`config.mk`:
```
export PLATFORM = asap7
export DESIGN_NAME = reg10_ctrl
export DESIGN_NICKNAME = d
export VERILOG_FILES = /design/src/rtl/reg10_ctrl.sv
export SDC_FILE = /design/constraint.sdc
export NUM_CORES = 1
export LEC_CHECK = 0
export ABC_CLOCK_PERIOD_IN_PS = 320
export CORE_MARGIN = 2
export CORE_UTILIZATION = 56
export CORNER = TC
export DETAILED_ROUTE_END_ITERATION = 7
export DONT_BUFFER_PORTS = 1
export GPL_TIMING_DRIVEN = 0
export PLACE_DENSITY = 0.74
export SYNTH_ARGS = -nofsm -noshare
export SYNTH_HDL_FRONTEND = slang
export SYNTH_SLANG_ARGS = --single-unit
```
`constraint.sdc`:
```
# times in ps, capacitances in fF
create_clock -name clk_i -period 320 [get_ports clk_i]
set_clock_uncertainty 10 [all_clocks]
set_input_delay 80 -clock clk_i [delete_from_list [all_inputs] [get_ports clk_i]]
set_output_delay 80 -clock clk_i [all_outputs]
set_load 0.5 [all_outputs]
```
`src/rtl/reg10_ctrl.sv`:
```
// Two-button front end for a 10-bit register. Synchronises and debounces both
// buttons, then issues single load or clear write strobes from a small FSM.
module reg10_ctrl #(
    parameter int DB_CNT = 1000000,
    parameter int CNT_W  = 20
) (
    input  logic       clk_i,
    input  logic       rst_i,
    input  logic [9:0] sw_i,
    input  logic       btn_load_i,
    input  logic       btn_clr_i,
    output logic       reg_we_o,
    output logic [9:0] reg_d_o,
    output logic       busy_o,
    output logic [3:0] load_cnt_o
);

    localparam logic [1:0] S_IDLE     = 2'd0;
    localparam logic [1:0] S_LOAD     = 2'd1;
    localparam logic [1:0] S_CLEAR    = 2'd2;
    localparam logic [1:0] S_WAIT_REL = 2'd3;

    localparam logic [CNT_W-1:0] DB_MAX  = CNT_W'(DB_CNT - 1);
    localparam logic [CNT_W-1:0] CNT_ONE = {{(CNT_W-1){1'b0}}, 1'b1};

    // Index 0 is the load button, index 1 the clear button.
    logic [1:0] w_btn_raw;
    logic [1:0] w_lvl;
    logic [1:0] w_edge;

    assign w_btn_raw = {btn_clr_i, btn_load_i};

    genvar gi;
    generate
        for (gi = 0; gi < 2; gi++) begin : g_db
            logic             r_sync1;
            logic             r_sync2;
            logic [CNT_W-1:0] r_cnt;
            logic             r_lvl;
            logic             r_lvl_d;
            logic             r_edge;

            always_ff @(posedge clk_i) begin
                if (rst_i) begin
                    r_sync1 <= 1'b0;
                    r_sync2 <= 1'b0;
                    r_cnt   <= '0;
                    r_lvl   <= 1'b0;
                    r_lvl_d <= 1'b0;
                    r_edge  <= 1'b0;
                end else begin
                    r_sync1 <= w_btn_raw[gi];
                    r_sync2 <= r_sync1;
                    // Level flips on the DB_CNT-th consecutive disagreeing sample.
                    if (r_sync2 == r_lvl) begin
                        r_cnt <= '0;
                    end else if (r_cnt == DB_MAX) begin
                        r_cnt <= '0;
                        r_lvl <= r_sync2;
                    end else begin
                        r_cnt <= r_cnt + CNT_ONE;
                    end
                    r_lvl_d <= r_lvl;
                    r_edge  <= r_lvl & ~r_lvl_d;
                end
            end

            assign w_lvl[gi]  = r_lvl;
            assign w_edge[gi] = r_edge;
        end
    endgenerate

    logic [1:0] r_state;
    logic [1:0] w_state_next;
    logic [9:0] r_hold;
    logic [9:0] w_hold_next;
    logic       r_we;
    logic [9:0] r_d;
    logic       r_busy;
    logic [3:0] r_load_cnt;

    // Clear has priority over load when both edges land together.
    always_comb begin
        w_state_next = r_state;
        case (r_state)
            S_IDLE: begin
                if (w_edge[1]) begin
                    w_state_next = S_CLEAR;
                end else if (w_edge[0]) begin
                    w_state_next = S_LOAD;
                end
            end
            S_LOAD:     w_state_next = S_WAIT_REL;
            S_CLEAR:    w_state_next = S_WAIT_REL;
            S_WAIT_REL: begin
                if (w_lvl == 2'b00) begin
                    w_state_next = S_IDLE;
                end
            end
            default:    w_state_next = S_IDLE;
        endcase
    end

    assign w_hold_next = (w_state_next == S_LOAD) ? sw_i : r_hold;

    // Outputs are decoded from the next state so they line up with the state register.
    always_ff @(posedge clk_i) begin
        if (rst_i) begin
            r_state    <= S_IDLE;
            r_hold     <= '0;
            r_we       <= 1'b0;
            r_d        <= '0;
            r_busy     <= 1'b0;
            r_load_cnt <= '0;
        end else begin
            r_state <= w_state_next;
            r_hold  <= w_hold_next;
            r_we    <= (w_state_next == S_LOAD) || (w_state_next == S_CLEAR);
            r_busy  <= (w_state_next != S_IDLE);
            if (w_state_next == S_LOAD) begin
                r_d        <= w_hold_next;
                r_load_cnt <= r_load_cnt + 4'd1;
            end else if (w_state_next == S_CLEAR) begin
                r_d        <= '0;
                r_load_cnt <= '0;
            end
        end
    end

    assign reg_we_o   = r_we;
    assign reg_d_o    = r_d;
    assign busy_o     = r_busy;
    assign load_cnt_o = r_load_cnt;

endmodule

```
# [Word-level counts from Yosys, hierarchy flattened]
# Cells that the tools add are included.
[totals] inputBits=14 output_inout_bits=16 ff_bits=78 elab_cells=55
[op_classes] muxes=9 n_bitwise=6 reduce_logical=10 n_eq_ne=9 n_addsub=3
[ops] op="$add 20x1->20 const B" count=2
[ops] op="$eq 20x20->1 const B" count=2
[ops] op="$mux 10" count=3
[ops] op="$mux 4" count=2
[ops] op="$eq 2x2->1 const B" count=3
[ops] op="$mux 2" count=3
[ops] op="$pmux 2 s3" count=1
[ops] op="$reduce_or 3->1" count=2
[ops] op="$add 4x1->4 const B" count=1
[ops] op="$eq 2x1->1 const B" count=2
[ops] op="$logic_not 2->1" count=2
[ops] op="$not 1->1" count=4
[ops] op="$reduce_and 2->1" count=2
[ops] op="$reduce_bool 2->1" count=2
[ops] op="$and 1x1->1" count=2
[ops] op="$eq 1x1->1" count=2
[ops] op="$reduce_or 2->1" count=1
[ops] op="$logic_or 1x1->1" count=1

# [Depth between registers and ports, before layout]
# Gate-level depths: netlist of run 1.
[depth] depth_word=6 ltp_mapped=7 depth_no_buf=5

# [Worst setup path before layout of run 1]
# No wires, ideal clock.
[synth_path] path_type="reg-to-reg" startpoint="reg g_db[1].r_cnt[0]" endpoint="reg g_db[1].r_cnt[16]" period_less_slack_ps=307.1 path_stages_with_launch=7 setup_ps=14.2 slack_ps=12.9 arrival_time_ps=282.9 required_time_ps=295.8 n_path_buf=1 cell_sequence="DFFHQNx1 > OR4x1 > BUFx3 > OR4x1 > OR4x1 > XOR2x2 > AND2x4"
[synth_between] elab_chain_cells=2 elab_cells_between_ends=3 classes_between="add/sub (1); eq/ne (1); reduce/logical (1)"
[synth_lines] element="from (decl)" line_no="38" rtl="logic [CNT_W-1:0] r_cnt;"
[synth_lines] element="from (signal assigned)" line_no="61" rtl="r_cnt <= r_cnt + CNT_ONE;"
[synth_lines] element="parallel branches: the longest is 2 deep, another holds $add 20x1->20"
# Parallel ways; which one is timed is not known.
# A chain may end at the register's enable or synchronous reset.

# [Worst setup path after layout of run 1]
[layout_path] startpoint="reg g_db[0].r_cnt[3]" endpoint="reg g_db[0].r_cnt[17]"
[layout_between] elab_chain_cells=2 elab_cells_between_ends=3 classes_between="add/sub (1); eq/ne (1); reduce/logical (1)"
[layout_lines] element="from (decl)" line_no="38"
[layout_lines] element="from (signal assigned)" line_no="61"
[layout_lines] element="parallel branches: the longest is 2 deep, another holds $add 20x1->20"
# Parallel ways; which one is timed is not known.

==> results summary, run 1 <==
The per-instance average area after synthesis came out at about 0.13 um2. The maximum cell stage delay along the critical path came out at 65 ps. The total negative slack for setup checks is 0 ps. The internal power of the cells totals 0.3144 mW. The height of the die came out at about 13 um.

The number of levels the H-tree was split into came out at 3. The arrival time of the worst setup path is around 360 ps. The number of fill cells is between 300 and 400. The first global-routing pass estimated 1.068 mm of wire. In the routed design, unresolved DRC markers number 0.

The most critical setup path has its startpoint at g_db[0].r_cnt[3]. The tightest slew margin relative to the limit is 0.7955. The maximum buffer depth of the clock tree came out at 2. The final antenna diode count came out at 0. The pin count of the biggest net entering global routing is 13. Wires add up to about 640 um.

The total power consumption of the routed design came out at ~0.42 mW. The worst setup path is of the reg -> reg kind. The count of distinct cell types in the synthesized netlist came out at 24. The top cell types in the final layout, fill and taps aside, are 68 x DFFHQNx1, 35 x INVx1, 28 x NAND2x1. The count of placed standard cells including taps came out at roughly 370. The final instance area came out at roughly 46 um2. The root buffer cell is BUFx2.

The count of cells in the finished layout, fillers not included, comes to 401. The maximum fanout along the worst path came out at 8. The number of DRC violations after detailed-routing iteration 0 came out at 35. The total of max-cap violations is 0.

The most critical setup path has its endpoint at g_db[0].r_cnt[17]. Hold timing on the final database bottoms out at a slack of approximately 17 ps. Relative to the synthesized area, the layout overhead comes to 10.26%. At the end of the flow, the number of nets in the layout was roughly 350. Among all stages on the critical path, the largest delay is contributed by DFFHQNx1. The wire length per cell came out at 1.584 um.

Setup violations remaining at the end of the flow were counted as 0. The number of port buffers is 0. The startpoint identified for the worst hold timing path is btn_clr_i.

The startpoint identified for the worst register-to-register timing path is g_db[0].r_cnt[3]. The number of vias per cell came out at roughly 6.4. On the critical path the largest part of the delay comes from simple AND/OR/NAND/NOR gates.

The routability congestion estimate is roughly 0.53. The number of iterations in the first detailed-routing pass came out at 2. The number of buffer and inverter instances along the worst setup path came out at 0. The placed cell area is between 40 and 50 um2. The max-slew violation count is 0.

Data on the critical path is required at its endpoint by ~360 ps. The worst path setup slack after routing is 5.587 ps. Summed over all nets, the switching power comes to 0.1012 mW. The share of the core filled with cells is 0.6429. Summing over every cut layer, the via total after detailed routing is between 2,000 and 3,000. The relative contribution of the clock network to total power came out at 0.362. The power density over the cells came out at ~9000 nW/um2.

The clock-pin transition on the worst setup and hold timing paths is 39 ps. The detail route stage leaves a number of antenna-violating nets equal to 0. The peak ir drop on the vdd network is between 0.002 and 0.0025 V. The placement row count is 31.

The initial utilization of the core area, before any placement, comes to 0.5831. After synthesis the cells add up to approximately 42 um2. The horizontal die dimension came out at approximately 13 um. The most common library cell in the layout ignoring fill and taps is DFFHQNx1. In this run the standard cell core region covers between 70 and 80 um2. The worst setup slack for register-to-register paths came out at approximately 5.6 ps.

The share of total power in combinational logic is 0.028. The worst reg-to-reg path cell count is 5. The flow ran to the end, and the final reports show no timing, DRC or antenna violations.

The number of hold-slack violations in the final timing report is 0. For this run, the number of Yosys warnings is 1. The floorplan step defined a die boundary enclosing between 150 and 200 um2.

The critical path startpoint category is a register. The worst setup slack before clock tree synthesis is -2.462 ps. The number of clock buffers inserted by TritonCTS came out at 9. Of the total power, registers draw 0.610.

The class of the tightest hold or removal check is in -> reg. Setup repair after global routing left no endpoint under its margin. The number of nets produced by synthesis came out at approximately 330.

The global-route congestion overflow total is 0. The achievable clock frequency came out at roughly 3200 MHz. The global-route total usage across every layer came out at 0.04988. After layout, the minimum clock period comes to between 300 and 400 ps. STA classifies the critical path endpoint as a register.

The number of logic stages on the critical path including buffering came out at 5. TritonCTS built the clock tree. The signal on the critical path passes through OR5x1 -> OR3x2 -> OR4x1 -> XOR2x2 -> AND2x2. The ratio of cells with drive above 1 in the final layout is 0.2743. The placed wire-length estimate is between 400 and 500 um.

The switching share of power is 0.2435. The via count of the first global-routing pass was 2,484. The cell count after synthesis came out at about 310. The endpoint identified for the worst register-to-register timing path is g_db[0].r_cnt[17]. In the finished design, the share of the clock period the worst path needs comes to 0.9825. The TritonCTS sink count came out at ~70.

In this run, synthesis produced a sequential element count of ~70. The leakage power total came out at 43.68 nW. The register area share after synthesis came out at 0.4762. The clock reaches the later pin of the worst-skew pair after roughly 64 ps.

The number of I/O pins came out at 30. At the pin with the least slew margin, the transition time is around 65 ps.
## registers in the layout (all words and copies together), names as in the netlist
name,count
g_db.r_sync2,2
g_db.r_edge,2
load_cnt_o,4
reg_d_o,10
r_state,2
reg_we_o,1
busy_o,1
g_db.r_lvl,2
g_db.r_sync1,2
g_db.r_lvl_d,2
g_db.r_cnt,40
## repair_timing
item                                   CTS  global route
setup buffers                            5             5
hold buffers                             2             0
pin swaps                                1             3
endpoints found under the hold margin    2             0
gates resized for setup                  1             0
setup endpoints to repair               10            15
## per-layer routing
metal	global-route usage	up-vias	wire length, um
M4	0.02992	29	57
M3	0.09711	101	311
M1	-	1082	-
M7	0	-	0
M2	0.09906	1347	243
M5	0.01809	0	23
M6	0	0	0
## Yosys cell counts
cell type / number / area (um2)
DFFHQNx1: 68 / 19.83
INVx1: 35 / 1.531
NAND2x1: 28 / 2.449
AND3x1: 27 / 2.362
OR3x1: 25 / 2.187
AND2x2: 20 / 1.750
NOR2x1: 17 / 1.487
OR4x1: 13 / 1.327
AO21x1: 11 / 0.9623
OAI21x1: 10 / 1.166
XOR2x2: 10 / 1.604
OR2x2: 9 / 0.7873
AND3x2: 8 / 0.8165
BUFx2: 5 / 0.3645
AND2x4: 4 / 0.5832
AND4x1: 4 / 0.4082
AOI21x1: 4 / 0.4666
OA211x2: 4 / 0.4666
OR5x1: 3 / 0.3499
BUFx6f: 2 / 0.2916
AO221x1: 1 / 0.1458
AO32x1: 1 / 0.1166
BUFx3: 1 / 0.08748
OA21x2: 1 / 0.1021
## final cells by class
class / instances / area [um2] / area share
Inverter: 35 / 1.531 / 0.03334
Multi-Input combinational cell: 200 / 19.55 / 0.4259
Clock inverter: 4 / 0.3791 / 0.008257
Timing Repair Buffer: 12 / 1.021 / 0.02223
Tap cell: 62 / 1.808 / 0.03938
Sequential cell: 68 / 19.83 / 0.4319
Clock buffer: 12 / 1.050 / 0.02286
Buffer: 8 / 0.7436 / 0.01620
## kinds of logic after synthesis
family / Yosys count / synth area share
AO/OA/AOI/OAI: 32 / 0.08228
AND/OR/NAND/NOR: 158 / 0.3484
buffers and inverters: 43 / 0.05462
flip-flops: 68 / 0.4762
XOR/XNOR: 10 / 0.03852
## worst min path at each step
stage	to	depth (start not counted)
2_1_floorplan	g_db[0].r_sync2	1
3_3_place_gp	g_db[1].r_sync2	1
3_5_place_dp	g_db[1].r_sync2	1
4_1_cts	g_db[1].r_sync1	2
5_1_grt	g_db[0].r_sync1	2
6_report	g_db[1].r_sync1	2
## power by group through the flow
stage	Combinational (mW)	Clock [mW]	Sequential, mW
finish	0.0118	0.150	0.254
global route	0.0125	0.162	0.253
CTS	0.0120	0.153	0.253
detailed placement	0.0109	0	0.265
global placement	0.0107	0	0.265
floorplan	0.00976	0	0.265
(Power assumes the default switching activity.)
==> run 2, diff against run 1 <==
--- a/config.mk
+++ b/config.mk
@@ -6,7 +6,6 @@
 export NUM_CORES = 1
 export LEC_CHECK = 0
 export ABC_CLOCK_PERIOD_IN_PS = 320
-export CORE_MARGIN = 2
 export CORE_UTILIZATION = 56
 export CORNER = TC
 export DETAILED_ROUTE_END_ITERATION = 7
==> results summary, run 2 (synthesis results as in run 1) <==
Of the total power, registers draw 0.612. The via count of the first global-routing pass came to approximately 2,400. The type of destination of the critical path is a register.

Clock-pin slew was measured on the worst setup and hold paths at between 30 and 40 ps. The TritonCTS sink count is 68. The tightest slew margin relative to the limit is 0.7832.

The area growth from synthesis to layout came out at 9.560%. The run finished with clean final reports. Of the total power, combinational logic draws 0.027. Routability-driven placement finished with a final weighted congestion of ~0.53. The critical path goes through OR5x1 -> OR3x2 -> OR4x1 -> XOR2x2 -> AND2x2.

Counting along the longest clock path gives a buffer depth of 2. The total of max-cap violations came out at 0. Detailed routing placed a total of ~48 um of wire on M4. The number of clock buffers inserted by TritonCTS is 9. Of the total power, the share spent switching nets is 0.2187. In this run the critical register-to-register path is captured at g_db[0].r_cnt[17]. The worst path setup slack after routing is between 4 and 5 ps. The placed wire-length estimate came out at around 430 um. The pin count of the biggest net entering global routing came out at 11. Leaving out fill and tap cells, the most frequent cell in the layout is DFFHQNx1. The TritonCTS clock tree is built. The post-route fraction of the period consumed by the critical path came out at 0.9867.

The horizontal die dimension is between 10 and 15 um. In this run the critical register-to-register path is launched from g_db[0].r_cnt[3]. In this run the most critical hold path is launched from btn_load_i. The final antenna diode count is 0. The routed via count is 2,506.

After clock tree synthesis, the flow added hold-fix buffers numbering 0. The detailed-routed wire length on M3 came out at approximately 280 um. The flip-flop count of the largest register after layout is 40. STA puts the critical path data required time at ~360 ps. The arrival time of the worst setup path came out at 355 ps. The number of port buffers came out at 0.

The achievable clock frequency is ~3200 MHz. The switching power of the nets is ~0.09 mW. Timing analysis after detailed placement gives a worst setup slack of -0.9769 ps. Setup repair after global routing could not meet its margin everywhere. The core outline area is a little over 70 um2. The worst hold path belongs to the class in -> reg. In the layout the commonest cells are 68 x DFFHQNx1, 35 x INVx1, 28 x NAND2x1. The critical path startpoint category is a register. The number of iterations in the first detailed-routing pass came out at 3. The class of the most critical setup path is reg -> reg. The count of cells along the worst hold path is 1.

The slowest stage of the critical path belongs to the cell OR5x1. The relative contribution of the clock network to total power came out at 0.361. The shortest clock period the worst path allows after layout is between 300 and 400 ps. The global-route total usage across every layer is 0.06912. The overall routed net length is between 500 and 600 um. The total negative slack for setup checks is 0 ps. The initial core utilization came out at 0.5794. The number of buffer and inverter instances along the worst setup path came out at 0.

The power density over the cells came out at between 9000 and 10,000 nW/um2. The die covers approximately 110 um2. The first global-routing pass estimated around 1000 um of wire. The slew at the pin closest to its max-slew limit came out at between 60 and 70 ps. The worst setup slack for register-to-register paths came out at about 4.2 ps. Along the worst path, the maximum fanout reaches 8. The worst register-to-register path has a depth of 5. 30 I/O pins were placed. The leakage power total is between 40 and 50 nW. The wire length per cell is around 1.5 um. The number of levels the H-tree was split into is 3. After detailed routing, the number of remaining DRC violations is 0. The number of fill cells came out at 387. After detailed routing, the wire length on M2 is 243 um.

The largest single stage delay on the critical path is between 60 and 70 ps. Setup violations remaining at the end of the flow were counted as 0. The kind of cell with the highest combined delay along the critical path is simple AND/OR/NAND/NOR gates.

Clock latency on the worst-skew pair, taken at its later pin, is between 60 and 70 ps. The worst hold path terminates at g_db[0].r_sync1. The global-route congestion overflow total is 0. The ratio of cells with drive above 1 in the final layout came out at 0.2635. The number of DRC violations after detailed-routing iteration 0 is between 40 and 50. The largest register by flop count is g_db.r_cnt. The peak ir drop on the vdd network came out at 0.002571 V. In this run the vertical extent of the chip is 10.62 um. The max-slew violation count came out at 0. The placement row count is 31. Dividing the detail-routed via count by the number of cells gives approximately 6.3. The remaining antenna violation count after routing came out at 0. The internal power of the cells came out at approximately 0.32 mW. The number of hold-slack violations in the final timing report is 0. The net count reported at finish is 344.

The tree is rooted in a BUFx2.
## run 2: changes by cell type in the layout (fill, tap and decap cells not counted), sizes merged
cell  change
BUF       -1
INV       -4
## run 2: cell type report
class / instances / area [um2] / share of cell area
sequential: 68 / 19.83 / 0.4346
multi-input combinational: 200 / 19.55 / 0.4286
tap: 62 / 1.808 / 0.03963
inverter: 35 / 1.531 / 0.03356
clock buffer: 15 / 1.400 / 0.03068
buffer: 8 / 0.8019 / 0.01758
timing repair buffer: 8 / 0.6998 / 0.01534
## run 2: metrics by stage
step / std cells / instance area [um2] / hold slack, ps / total power, mW / utilization
after CTS: 392 / 45.21 / 5.776 / 0.4164 / 0.6291
after global routing: 396 / 45.62 / 0.6908 / 0.4258 / 0.6348
final: 396 / 45.62 / 7.108 / 0.4146 / 0.6348
after global placement: 373 / 43.45 / 39.09 / 0.2759 / 0.6046
after detailed placement: 373 / 43.45 / 39.12 / 0.2760 / 0.6046
after floorplan: 311 / 41.64 / 38.84 / 0.2748 / -
## run 2: per-layer routing
metal	global-route usage	share of wire	vias to the layer above
M7	0	0	-
M6	0	0.0034	0
M5	0.03360	0.032	2
M4	0.03447	0.081	22
M3	0.1272	0.47	85
M2	0.1459	0.41	1324
M1	-	-	1073
## run 2: power groups by stage
stage	Clock, mW	Combinational (mW)	Sequential (mW)
after detailed placement	0	0.0108	0.265
after CTS	0.151	0.0114	0.254
after global routing	0.160	0.0121	0.254
after floorplan	0	0.00976	0.265
final	0.150	0.0113	0.254
after global placement	0	0.0107	0.265
## run 2: how the worst max path moves through the flow
stage	from	to	slack [ps]	cells past startpoint
2_1_floorplan	g_db[1].r_cnt[0]	g_db[1].r_cnt[16]	13	6
3_3_place_gp	g_db[1].r_cnt[0]	g_db[1].r_cnt[16]	-0.2	6
3_5_place_dp	g_db[0].r_cnt[0]	g_db[0].r_cnt[17]	-1	5
4_1_cts	g_db[0].r_cnt[1]	g_db[0].r_cnt[17]	1	5
5_1_grt	g_db[0].r_cnt[3]	g_db[0].r_cnt[17]	-1	5
6_report	g_db[0].r_cnt[3]	g_db[0].r_cnt[17]	4	5
## run 2: timing repair
| item | 4_1_cts | 5_1_grt |
|---|---|---|
| setup buffers | 4 | 4 |
| endpoints found under the setup margin | 5 | 2 |
| gates resized for setup | 1 | 1 |
| pin swaps | 0 | 4 |
